<file path="src/rtl/ps2_tx.sv">
// PS/2 host-to-device transmitter: inhibit, request-to-send, 11-bit frame, ACK check.
// Optional watchdog on device clock edges enabled by defining PS2_TX_TIMEOUT_EN.
`timescale 1ns/1ps
module ps2_tx #(
  parameter int unsigned INHIBIT_CYCLES = 2518,
  parameter int unsigned TIMEOUT_CYCLES = 50350
) (
  input  logic       clk,
  input  logic       reset,
  input  logic       tx_valid,
  input  logic [7:0] tx_data,
  output logic       tx_ready,
  input  logic       ps2clk_in,
  input  logic       ps2dat_in,
  output logic       ps2clk_oe,
  output logic       ps2dat_oe,
  output logic       busy,
  output logic       done,
  output logic       error
);

  localparam int unsigned InhW = (INHIBIT_CYCLES > 1) ? $clog2(INHIBIT_CYCLES) : 1;

  typedef enum logic [2:0] {
    StIdle, StInhibit, StStart, StData, StAck, StWaitIdle
  } state_e;

  state_e          state_q, state_d;
  logic [7:0]      data_q, data_d;
  logic            parity_q, parity_d;
  logic [InhW-1:0] inh_cnt_q, inh_cnt_d;
  logic [3:0]      bit_idx_q, bit_idx_d;
  logic            dat_oe_q, dat_oe_d;
  logic            clk_meta_q, clk_sync_q, clk_prev_q;
  logic            dat_meta_q, dat_sync_q;
  logic            fall, done_raw, err_raw;

  assign fall = clk_prev_q & ~clk_sync_q;

`ifdef PS2_TX_TIMEOUT_EN
  localparam int unsigned ToW = (TIMEOUT_CYCLES > 1) ? $clog2(TIMEOUT_CYCLES) : 1;

  logic [ToW-1:0] to_cnt_q, to_cnt_d;
  logic           timing, timed_out;

  assign timing    = state_q inside {StData, StAck, StWaitIdle};
  assign timed_out = timing && (to_cnt_q == ToW'(TIMEOUT_CYCLES - 1));

  // Restarts on every device edge; held at zero outside the device-clocked states.
  always_comb begin
    to_cnt_d = '0;
    if (timing && !fall) to_cnt_d = to_cnt_q + ToW'(1);
  end

  always_ff @(posedge clk) begin
    if (reset) to_cnt_q <= '0;
    else       to_cnt_q <= to_cnt_d;
  end
`else
  // Parameter kept so both builds share one interface.
  logic unused_timeout_cfg;
  assign unused_timeout_cfg = ^TIMEOUT_CYCLES;
`endif

  always_comb begin
    state_d   = state_q;
    data_d    = data_q;
    parity_d  = parity_q;
    inh_cnt_d = inh_cnt_q;
    bit_idx_d = bit_idx_q;
    dat_oe_d  = dat_oe_q;
    ps2clk_oe = 1'b0;
    done_raw  = 1'b0;
    err_raw   = 1'b0;
    unique case (state_q)
      StIdle: begin
        if (tx_valid) begin
          data_d    = tx_data;
          parity_d  = ~^tx_data;
          inh_cnt_d = '0;
          state_d   = StInhibit;
        end
      end
      StInhibit: begin
        ps2clk_oe = 1'b1;
        if (inh_cnt_q == InhW'(INHIBIT_CYCLES - 1)) begin
          dat_oe_d = 1'b1;
          state_d  = StStart;
        end else begin
          inh_cnt_d = inh_cnt_q + InhW'(1);
        end
      end
      StStart: begin
        ps2clk_oe = 1'b1;
        inh_cnt_d = '0;
        bit_idx_d = '0;
        state_d   = StData;
      end
      StData: begin
        if (fall) begin
          // Edges 1..8 data LSB first, 9 parity, 10 stop (release).
          if (bit_idx_q < 4'd8)       dat_oe_d = ~data_q[bit_idx_q[2:0]];
          else if (bit_idx_q == 4'd8) dat_oe_d = ~parity_q;
          else                        dat_oe_d = 1'b0;
          bit_idx_d = bit_idx_q + 4'd1;
          if (bit_idx_q == 4'd9) state_d = StAck;
        end
      end
      StAck: begin
        if (fall) begin
          if (dat_sync_q) begin
            err_raw = 1'b1;
            state_d = StIdle;
          end else begin
            state_d = StWaitIdle;
          end
        end
      end
      StWaitIdle: begin
        if (clk_sync_q && dat_sync_q) begin
          done_raw = 1'b1;
          state_d  = StIdle;
        end
      end
      default: state_d = StIdle;
    endcase
`ifdef PS2_TX_TIMEOUT_EN
    if (timed_out && !done_raw) begin
      err_raw = 1'b1;
      state_d = StIdle;
    end
`endif
    if (state_d == StIdle) dat_oe_d = 1'b0;
  end

  always_ff @(posedge clk) begin
    if (reset) begin
      state_q    <= StIdle;
      data_q     <= '0;
      parity_q   <= 1'b0;
      inh_cnt_q  <= '0;
      bit_idx_q  <= '0;
      dat_oe_q   <= 1'b0;
      clk_meta_q <= 1'b1;
      clk_sync_q <= 1'b1;
      clk_prev_q <= 1'b1;
      dat_meta_q <= 1'b1;
      dat_sync_q <= 1'b1;
    end else begin
      state_q    <= state_d;
      data_q     <= data_d;
      parity_q   <= parity_d;
      inh_cnt_q  <= inh_cnt_d;
      bit_idx_q  <= bit_idx_d;
      dat_oe_q   <= dat_oe_d;
      clk_meta_q <= ps2clk_in;
      clk_sync_q <= clk_meta_q;
      clk_prev_q <= clk_sync_q;
      dat_meta_q <= ps2dat_in;
      dat_sync_q <= dat_meta_q;
    end
  end

  assign tx_ready  = (state_q == StIdle);
  assign busy      = ~tx_ready;
  assign ps2dat_oe = dat_oe_q;
  // A reset cycle must never leak a completion pulse.
  assign done      = done_raw & ~reset;
  assign error     = err_raw & ~reset;

endmodule

</file>
<file path="config.mk">
export PLATFORM = ihp-sg13g2
export DESIGN_NAME = ps2_tx
export DESIGN_NICKNAME = d
export VERILOG_FILES = /design/src/rtl/ps2_tx.sv
export SDC_FILE = /design/constraint.sdc
export NUM_CORES = 1
export LEC_CHECK = 0
export ABC_CLOCK_PERIOD_IN_PS = 1500
export BUFFER_PORTS_ARGS = -buffer_cell sg13g2_buf_2
export CAP_MARGIN = 10
export CORE_MARGIN = 24
export CORE_UTILIZATION = 59
export CTS_CLUSTER_SIZE = 5
export DETAILED_ROUTE_END_ITERATION = 10
export PLACE_DENSITY = 0.85
export REMOVE_ABC_BUFFERS = 1
export SLEW_MARGIN = 20
export SYNTH_ARGS = -nofsm -noshare
export SYNTH_HDL_FRONTEND = slang
export SYNTH_SLANG_ARGS = --single-unit
</file>
<file path="constraint.sdc">
create_clock -name clk -period 1.5 [get_ports clk]
set_input_delay 0.3 -clock clk [delete_from_list [all_inputs] [get_ports clk]]
set_output_delay 0.3 -clock clk [all_outputs]
set_load 0.005 [all_outputs]
</file>
# Word-level counts from Yosys, hierarchy flattened

Cells that the tools add are included.

Bits in registers: 34
Input bits: 13

Add/sub/neg operators: 2
$lt $le $gt $ge: 2
Eq/ne operators: 12
Mux-type cells: 26
Bitwise logic cells: 8
Reduce and logical (&&, ||, !) cells: 13

Operator list:

| cell                                                 | number |
|---|---|
| case mux 12 bit (3 select lines)                     | 1 |
| 2-to-1 mux 12 bit                                    | 2 |
| 2-to-1 mux 3 bit                                     | 7 |
| case mux 3 bit (6 select lines)                      | 1 |
| adder 12 x 1 -> 12 bit (second input constant)       | 1 |
| equality test 12 bit (second input constant)         | 1 |
| 2-to-1 mux 1 bit                                     | 11 |
| equality test 4 bit (second input constant)          | 2 |
| inequality test 2 bit (second input constant)        | 4 |
| case mux 4 bit (2 select lines)                      | 1 |
| XNOR reduction 8 bit                                 | 1 |
| equality test 3 x 2 -> 1 bit (second input constant) | 2 |
| equality test 3 bit (second input constant)          | 2 |
| logical NOT 3 bit                                    | 2 |
| AND reduction 3 bit                                  | 2 |
| NOT 1 bit                                            | 5 |
| adder 4 x 1 -> 4 bit (second input constant)         | 1 |
| < comparator 3 x 4 -> 1 bit (second input constant)  | 1 |
| < comparator 4 bit (second input constant)           | 1 |
| 2-to-1 mux 4 bit                                     | 1 |
| AND reduction 2 bit                                  | 2 |
| nonzero test 2 bit                                   | 2 |
| OR reduction 2 bit                                   | 2 |
| bitwise AND 1 bit                                    | 3 |
| other kinds (5)                                      | 5 |

# Longest topological paths before layout

Gate-level depths: netlist of the first run.

Depth in word-level cells: 6
Depth in mapped cells: 7

# Least setup slack after synthesis of the first run

OpenSTA, ideal clock, no wires.

Kind: reg2reg
From: register inh_cnt_q[1]
To: register inh_cnt_q[11]
Arrival time: 972 ps
Required time: 1373 ps
Path slack: 401 ps
Cell stages (with the launch flop): 6
Path buffers: 0
Cell sequence: dfrbpq_1 -> and4_2 -> nand4_1 -> or3_1 -> or4_1 -> o21ai_1

Cells in the longest elaborated chain, start to end: 3

Ends and longest elaborated chain:

| what                                                                           | RTL line | text |
|---|---|---|
| start: declaration                                                             | 31       | `logic [InhW-1:0] inh_cnt_q, inh_cnt_d;` |
| start signal: assignment                                                       | 153      | `inh_cnt_q <= inh_cnt_d;` |
| adder 12 x 1 -> 12 bit / equality test 12 bit (equally long branches)          | 90, 86   |  |
| 2-to-1 mux 12 bit / inequality test 2 bit (equally long branches)              | -        |  |
| case mux 12 bit (3 select lines) / AND reduction 3 bit (equally long branches) | -        |  |

Parallel ways exist; a longest one is shown, timed or not. The select of a mux whose other input is x is not followed.
A chain may end at the register's enable or synchronous reset.

# Final worst setup path of the first run

From: register state_q[2]
To: output error

Cells in the longest elaborated chain, start to end: 3

Ends and longest elaborated chain:

| what                     | RTL line | text |
|---|---|---|
| start: declaration       | 28       | `state_e state_q, state_d;` |
| start signal: assignment | 138      | `state_q <= StIdle;` |
| start signal: assignment | 150      | `state_q <= state_d;` |
| equality test 3 bit      | 75       | `unique case (state_q)` |
| 2-to-1 mux 1 bit         | 75       |  |
| bitwise AND 1 bit        | 169      | `assign error = err_raw & ~reset;` |
| end: declaration         | 19       | `output logic error` |

Every way passes these cells.

==> flow_metrics.tcl, run 1 <==
set metrics [dict create \
    grt_start_max_net_pins 9 \
    cp-startpoint "state_q[2]$_SDFF_PP0_" \
    timing.critical_path.to "error" \
    worstSetupPathType "flip-flop to primary output" \
    drive_gt1_frac 0.104 \
    cts-root-buf "buf_4" \
    ys_types 30 \
    synth_seq_area_share 0.479 \
    drv_fanout 0 \
    rr_worst_depth 6 \
    crit_path_end_kind "primary output" \
    tap_cells 0 \
    synth.top_cell.area_share 0.479 \
    drt-wirelength-per-cell_um 18.9 \
    io_buffer_count 18 \
    h-tree-depth 3 \
    fp.dieW_um 125 \
    ys_ff_latch 34 \
    cts_tree "built" \
    worstMarginPinSlew_ps 369 \
    busiest_layer "Metal2" \
    r2r_start "state_q[1]$_SDFF_PP0_" \
    drt-total-wl_um 5460 \
    via_per_inst 5.45 \
    synthFlopType "dfrbpq_1" \
    grt_setup_unrepaired "false" \
    grt_pass1_vias 1613 \
    use_metal4 0 \
    ir_drop_mv 3.68 \
    rows 19 \
    syn-instance-count 222 \
    period_minus_slack_ps 1370 \
    syn_area_um2 3480 \
    grt_use_total 0.0516 \
    final_max_slew_viol_count 0 \
    cp.arrival_ps 1070 \
    num_io_pins 19 \
    cp.required_ps 1200 \
    use_metal3 0.0827 \
    fin_crit_sh 0.912 \
    startpoint_type "flip-flop" \
    core_um2 5520 \
    gp_congestion 0.484 \
    clock_skew_ps 4.37 \
    clock_path_buffers 2 \
    dieArea_um2 15600 \
    hold_violations 0 \
    ant_nets 0 \
    slew_headroom 0.853 \
    start_util 0.631 \
    r2r-end "inh_cnt_q[8]$_SDFFE_PP0P_" \
    cts_resized 0 \
    wl_metal3_um 2430 \
    clkTransAtPathRegs_ps 40 \
    drt_iter0_drc 86 \
    grt.overflow.total 0 \
    die_y_um 125 \
    p_leak_uw 0.108 \
    status "finished, final reports clean" \
    via_count 1574 \
    route.metal4.wl_um 146 \
    clk_latency_ps 220 \
    antenna_found_initial 0 \
    syn_area_per_cell_um2 15.7 \
    final_nets 298 \
    r2r_slack_ps 200 \
    grt_pass1_wl_um 9130 \
    synthTopCellsByArea "dfrbpq_1 (48%), nand2_1 (6.3%), nor2_1 (5.0%)" \
    drv_cap 0 \
    synth_top_area_cell "dfrbpq_1" \
    wirelength_metal2_um 2880 \
    synth_commonest_cells "dfrbpq_1 (34), nand2_1 (30), nor2_1 (24)" \
    drc_errors 0 \
    power.density_nw_per_um2 455 \
    synth_most_common_cell "dfrbpq_1" \
    power_uw 1840 \
    cts_buffers 9 \
    crit_path_max_fanout 6 \
    hold_class "input port to flip-flop" \
    n_antenna_cell 0 \
    setup_violations 0 \
    yosysWarnings 1 \
    max_freq_ghz 0.731 \
    finalSetupTns_ps 0 \
    hold_buffers 0 \
    post_cts.repair.setup_buffers 0 \
    syn2layout_area_growth_pct 16.1 \
    globalRoutemetal2Util 0.129 \
    dp_hpwl_um 4320 \
    cts.sinks 34 \
    firstDrtPassIters 4 \
]
## cell usage in the layout, fill, tap and decap left out, types with 3 or more instances in the layout
| cell | count |
|---|---|
| or2_1 | 7 |
| nand4_1 | 3 |
| nand2_1 | 30 |
| and2_1 | 8 |
| nand3_1 | 5 |
| tiehi | 34 |
| dfrbpq_1 | 34 |
| nor2b_1 | 4 |
| nor4_1 | 4 |
| o21ai_1 | 10 |
| nor3_1 | 12 |
| nor2_1 | 24 |
| buf_1 | 10 |
| buf_2 | 19 |
| nand2b_1 | 8 |
| inv_1 | 19 |
| a21oi_1 | 17 |
| buf_4 | 9 |
| mux2_1 | 8 |
| xnor2_1 | 12 |
## how the worst min path moves through the flow
| stage | from | end | slack (ps) | cells past startpoint |
|---|---|---|---|---|
| 2_1_floorplan | clk_meta_q$_SDFF_PP1_ | clk_sync_q$_SDFF_PP1_ | 270 | 1 |
| 3_3_place_gp | dat_meta_q$_SDFF_PP1_ | dat_sync_q$_SDFF_PP1_ | 270 | 1 |
| 3_5_place_dp | dat_meta_q$_SDFF_PP1_ | dat_sync_q$_SDFF_PP1_ | 270 | 1 |
| 4_1_cts | ps2dat_in | dat_meta_q$_SDFF_PP1_ | 240 | 2 |
| 5_1_grt | ps2clk_in | clk_meta_q$_SDFF_PP1_ | 220 | 2 |
| 6_report | ps2dat_in | dat_meta_q$_SDFF_PP1_ | 240 | 2 |
## worst max-delay path, cell delays in order, from the launching register on
cell	delay, ps
dfrbpq_1	220
buf_2	130
inv_1	50
nor2_1	80
nand3_1	140
nor3_1	120
buf_2	100
## logic make-up (layout without fill, tap and decap cells)
| family | after synthesis | count (layout) | synth area share |
|---|---|---|---|
| and+or+nand+nor | 110 | 110 | 0.270 |
| DFF | 34 | 34 | 0.479 |
| AOI/OAI and AO/OA | 30 | 30 | 0.0813 |
| buffers and inverters | 23 | 57 | 0.0459 |
| xor gates and xnor gates | 14 | 14 | 0.0584 |
| muxes | 10 | 10 | 0.0636 |
| other | 1 | 34 | 0.00209 |
## registers in the layout, indices dropped and copies added, names as in the netlist, 3 cells and up
name,count
inh_cnt_q,12
data_q,8
bit_idx_q,4
state_q,3
## final cells by class
| class | count | area, µm² |
|---|---|---|
| clock buffers | 9 | 131 |
| clock inverters | 6 | 32.7 |
| fillers | 264 | 1480 |
| inverters | 13 | 70.8 |
| multi-input cells | 164 | 1650 |
| flip-flops and latches | 34 | 1670 |
| tie cells | 34 | 247 |
| repair buffers | 29 | 245 |
## layer usage
layer | share of wire | vias up
Metal1 | - | 861
Metal2 | 0.53 | 679
Metal3 | 0.45 | 34
Metal4 | 0.027 | 0
Metal5 | 0 | -
## power breakdown
part	internal, µW	total, µW	switching (µW)
combinational	54.3	130	76.0
sequential	1250	1260	13.3
clock	232	450	218
## stage by stage
stage	setup slack (ps)	area [µm²]	utilization	instances	hold slack, ps
5_1_grt	27.8	4040	0.732	289	223
2_1_floorplan	324	3630	-	245	266
4_1_cts	97.4	4040	0.732	289	238
3_3_place_gp	221	3870	0.702	274	269
6_report	132	4040	0.732	289	243
3_5_place_dp	122	3870	0.702	274	272
Power figures use the tool's default switching activity.
==> run 2, diff against run 1 <==
--- a/config.mk
+++ b/config.mk
@@ -10,6 +10,7 @@
 export CAP_MARGIN = 10
 export CORE_MARGIN = 24
 export CORE_UTILIZATION = 59
+export CTS_BUF_LIST = sg13g2_buf_16
 export CTS_CLUSTER_SIZE = 5
 export DETAILED_ROUTE_END_ITERATION = 10
 export PLACE_DENSITY = 0.85
==> run 2 against run 1 <==
Effect of this change:
- final cell count did not move
- first-iteration DRC count is 40% higher
- hold slack improved by 37 ps
==> flow_metrics.tcl, run 2 (synthesized netlist as in run 1, its figures left out) <==
set metrics [dict create \
    status "finished, final reports clean" \
    dp.cells 274 \
    top_register "inh_cnt_q" \
    start_util 0.631 \
    firstDrtPassIters 4 \
    cts.sinks 34 \
    io_buffer_count 18 \
    hold_class "flip-flop to flip-flop" \
    die_y_um 125 \
    clock_skew_ps 1.92 \
    period_minus_slack_ps 1330 \
    drv_cap 0 \
    fp.dieW_um 125 \
    setup_violations 0 \
    final_max_slew_viol_count 0 \
    drt_iter0_drc 120 \
    antenna_found_initial 0 \
    cts-root-buf "buf_16" \
    drt-total-wl_um 6070 \
    crit_path_max_fanout 6 \
    syn2layout_area_growth_pct 24.0 \
    worstSetupPathType "flip-flop to primary output" \
    drc_errors 0 \
    cts_buffers 9 \
    clock_path_buffers 2 \
    cts_resized 0 \
    via_per_inst 5.64 \
    power_uw 2600 \
    worstMarginPinSlew_ps 397 \
    hold_buffers 0 \
    grt_start_max_net_pins 9 \
    p_leak_uw 0.101 \
    clkTransAtPathRegs_ps 20 \
    n_antenna_cell 0 \
    grt_pass1_wl_um 10100 \
    grt.overflow.total 0 \
    max_freq_ghz 0.751 \
    dieArea_um2 15600 \
    clk_latency_ps 160 \
    drive_gt1_frac 0.100 \
    final_nets 298 \
    dp_hpwl_um 4320 \
    min_from "dat_meta_q$_SDFF_PP1_" \
    cts_tree "built" \
    largest_reg_flops 12 \
    r2r_start "state_q[0]$_SDFF_PP0_" \
    tap_cells 0 \
    cp.arrival_ps 1030 \
    rows 19 \
    top_regs "inh_cnt_q (12), data_q (8), bit_idx_q (4)" \
    num_io_pins 19 \
    grt_pass1_vias 1673 \
    final_core_util 0.782 \
    fin_crit_sh 0.888 \
    via_count 1629 \
    slew_headroom 0.842 \
    grt_use_total 0.0573 \
    core_um2 5520 \
    h-tree-depth 3 \
    drv_fanout 0 \
    drt-wirelength-per-cell_um 21.0 \
    post_cts.repair.setup_buffers 0 \
    startpoint_type "flip-flop" \
    grt_setup_unrepaired "false" \
    ant_nets 0 \
    cp.required_ps 1200 \
    finalSetupTns_ps 0 \
    power.density_nw_per_um2 603 \
    crit_path_end_kind "primary output" \
    cp-startpoint "state_q[2]$_SDFF_PP0_" \
    final_cell_count_no_fill 289 \
    hold_violations 0 \
    ir_drop_mv 4.34 \
    final_cell_mix "dfrbpq_1 (34), tiehi (34), nand2_1 (30)" \
    timing.hold.ws_ps 280 \
    gp_congestion 0.484 \
]
-- run 2: cell types whose count changed in the layout (fill, tap and decap cells not counted) --
cell,previous run,this run
buf_1,10,11
buf_16,0,9
buf_2,19,18
buf_4,9,0
-- run 2: critical path, stage by stage (launching register included) --
cell and delay, ps:
dfrbpq_1 210, buf_1 150, inv_1 70, nor2_1 90
nand3_1 140, nor3_1 120, buf_2 100
-- run 2: where the power goes --
part / internal, µW / switching [µW]
clock: 882 / 322
combinational: 54.3 / 79.4
sequential: 1250 / 13.7
total: 2190 / 415
-- run 2: per-stage QoR --
| step | instance area, µm² | setup WS (ps) |
|---|---|---|
| floorplan | 3630 | 324 |
| finish | 4310 | 168 |
| detailed placement | 3870 | 122 |
| global placement | 3870 | 221 |
| global route | 4310 | 49.6 |
| CTS | 4310 | 158 |
-- run 2: final cells by class --
cell class / instances / area [µm²]
clock buffers: 9 / 408
clock inverters: 6 / 32.7
fillers: 238 / 1200
inverters: 13 / 70.8
multi-input cells: 164 / 1650
flip-flops and latches: 34 / 1670
tie cells: 34 / 247
repair buffers: 29 / 243
-- run 2: worst paths after layout --
path | cells after the start | slack (ps) | end
worst min register to register | 1 | 280 | dat_sync_q$_SDFF_PP1_
worst max-delay path | 6 | 170 | error
worst max register to register | 6 | 200 | inh_cnt_q[1]$_SDFFE_PP0P_
worst min-delay path | 1 | 280 | dat_sync_q$_SDFF_PP1_
-- run 2: routing by layer --
metal	track usage	up-vias	wire [µm]
Metal5	0	-	30
Metal2	0.151	700	3230
Metal3	0.0850	59	2520
Metal4	0.000890	2	286
Metal1	-	868	-
==> run 3, diff against run 2 <==
--- a/config.mk
+++ b/config.mk
@@ -9,11 +9,11 @@
 export BUFFER_PORTS_ARGS = -buffer_cell sg13g2_buf_2
 export CAP_MARGIN = 10
 export CORE_MARGIN = 24
-export CORE_UTILIZATION = 59
+export CORE_UTILIZATION = 50
 export CTS_BUF_LIST = sg13g2_buf_16
 export CTS_CLUSTER_SIZE = 5
 export DETAILED_ROUTE_END_ITERATION = 10
-export PLACE_DENSITY = 0.85
+export PLACE_DENSITY = 0.75
 export REMOVE_ABC_BUFFERS = 1
 export SLEW_MARGIN = 20
 export SYNTH_ARGS = -nofsm -noshare
==> run 3 against run 2 <==
Effect of this change:
- utilization down 13 points
- register-to-register slack better by 40 ps
- global-route usage down 0.95 points
- worst setup slack better by 15 ps
- largest power group unchanged
- count of clock-buffer cells in the layout unchanged
- die area up 11%
- highest routed layer is now Metal4
- largest cell class unchanged
==> flow_metrics.tcl, run 3 (synthesized netlist as in run 1, its figures left out) <==
set metrics [dict create \
    min_from "dat_meta_q$_SDFF_PP1_" \
    worstSetupPathType "flip-flop to primary output" \
    clock_path_buffers 2 \
    worst_slack_ps 183 \
    n_antenna_cell 0 \
    hold_end "dat_sync_q$_SDFF_PP1_" \
    drv_cap 0 \
    fp.dieW_um 131 \
    rr_worst_depth 5 \
    crit_slowest_cell "dfrbpq_1" \
    gp_congestion 0.486 \
    hold_buffers 0 \
    power.density_nw_per_um2 604 \
    syn2layout_area_growth_pct 24.0 \
    drt_iter0_drc 77 \
    num_io_pins 19 \
    io_buffer_count 18 \
    setup_violations 0 \
    place_ws_ps 183 \
    clock_skew_ps 2.62 \
    ant_nets 0 \
    dieArea_um2 17300 \
    cp-startpoint "state_q[2]$_SDFF_PP0_" \
    cts_buffers 9 \
    dp_hpwl_um 4170 \
    drv_fanout 0 \
    hold_class "flip-flop to flip-flop" \
    drc_errors 0 \
    clk_latency_ps 160 \
    drive_gt1_frac 0.100 \
    r2r-end "ps2dat_oe$_SDFFE_PP0P_" \
    r2r_slack_ps 240 \
    grt.overflow.total 0 \
    hold_depth 1 \
    grt_setup_unrepaired "false" \
    status "finished, final reports clean" \
    cts_resized 0 \
    via_count 1588 \
    crit_path_end_kind "primary output" \
    hold_violations 0 \
    r2r_start "clk_sync_q$_SDFF_PP1_" \
    crit_path_max_fanout 6 \
    grt_pass1_wl_um 9350 \
    top_register "inh_cnt_q" \
    firstDrtPassIters 4 \
    final_nets 298 \
    route.metal4.wl_um 71 \
    antenna_found_initial 0 \
    rows 21 \
    wirelength_metal2_um 2920 \
    cp_slowest_stage_delay_ps 230 \
    slew_headroom 0.835 \
    grt_start_max_net_pins 9 \
    cp.required_ps 1200 \
    drt-wirelength-per-cell_um 18.8 \
    worstMarginPinSlew_ps 413 \
    start_util 0.528 \
    p_leak_uw 0.160 \
    drt-total-wl_um 5450 \
    grt_use_total 0.0478 \
    period_minus_slack_ps 1320 \
    fin_crit_sh 0.878 \
    wl_metal3_um 2450 \
    die_y_um 131 \
    cts.sinks 34 \
    finalSetupTns_ps 0 \
    cts_tree "built" \
    clkTransAtPathRegs_ps 20 \
    ir_drop_mv 4.59 \
    max_freq_ghz 0.759 \
    startpoint_type "flip-flop" \
    core_um2 6590 \
    cp.arrival_ps 1020 \
    via_per_inst 5.49 \
    tap_cells 0 \
    h-tree-depth 3 \
    final_cell_mix "dfrbpq_1 (34), tiehi (34), nand2_1 (30)" \
    grt_pass1_vias 1631 \
    cts-root-buf "buf_16" \
    post_cts.repair.setup_buffers 0 \
    largest_reg_flops 12 \
    crit_chain "buf_1 > inv_1 > nor2_1 > nand3_1 > nor3_1 > buf_2" \
    final_max_slew_viol_count 0 \
    top_regs "inh_cnt_q (12), data_q (8), bit_idx_q (4)" \
]
run 3: cell counts in the layout (fill, tap and decap cells not counted):
No cell type changed its count.
run 3: layout make-up:
| cell class | instances | area [µm²] |
|---|---|---|
| Fill cell | 361 | 2280 |
| Sequential cell | 34 | 1670 |
| Multi-Input combinational cell | 164 | 1650 |
| Clock buffer | 9 | 408 |
| Tie cell | 34 | 247 |
| Timing Repair Buffer | 29 | 243 |
| Inverter | 13 | 70.8 |
| Clock inverter | 6 | 32.7 |
run 3: per-stage QoR:
step	util	hold WS (ps)	area [µm²]	instances	total power, µW
final	0.655	277	4310	289	2600
after floorplan	-	266	3630	245	1350
after global routing	0.655	292	4310	289	2690
after detailed placement	0.588	271	3870	274	1400
after global placement	0.588	268	3870	274	1400
after CTS	0.655	277	4310	289	2620
run 3: report_power, final:
group | internal, µW | total (µW) | switching (µW)
logic | 54.3 | 133 | 78.2
registers | 1250 | 1260 | 11.9
clock network | 881 | 1210 | 327
run 3: critical path: cells and delay by family (launching register included):
kind | cells | cell delay [ps]
and+or+nand+nor | 3 | 340
buffers and inverters | 3 | 280
DFF | 1 | 230
run 3: metal layers:
metal / vias to the layer above / part of all wire / GRT usage
Metal3: 18 / 0.45 / 0.0749
Metal4: 0 / 0.013 / 0
Metal5: - / 0 / 0
Metal1: 864 / - / -
Metal2: 706 / 0.54 / 0.122
run 3: worst max-delay path by stage:
stage | endpoint | slack, ps | depth (start not counted)
floorplan | inh_cnt_q[1]$_SDFFE_PP0P_ | 320 | 5
global placement | inh_cnt_q[9]$_SDFFE_PP0P_ | 210 | 7
detailed placement | inh_cnt_q[8]$_SDFFE_PP0P_ | 180 | 7
CTS | error | 160 | 6
global route | error | 50 | 6
finish | error | 180 | 6
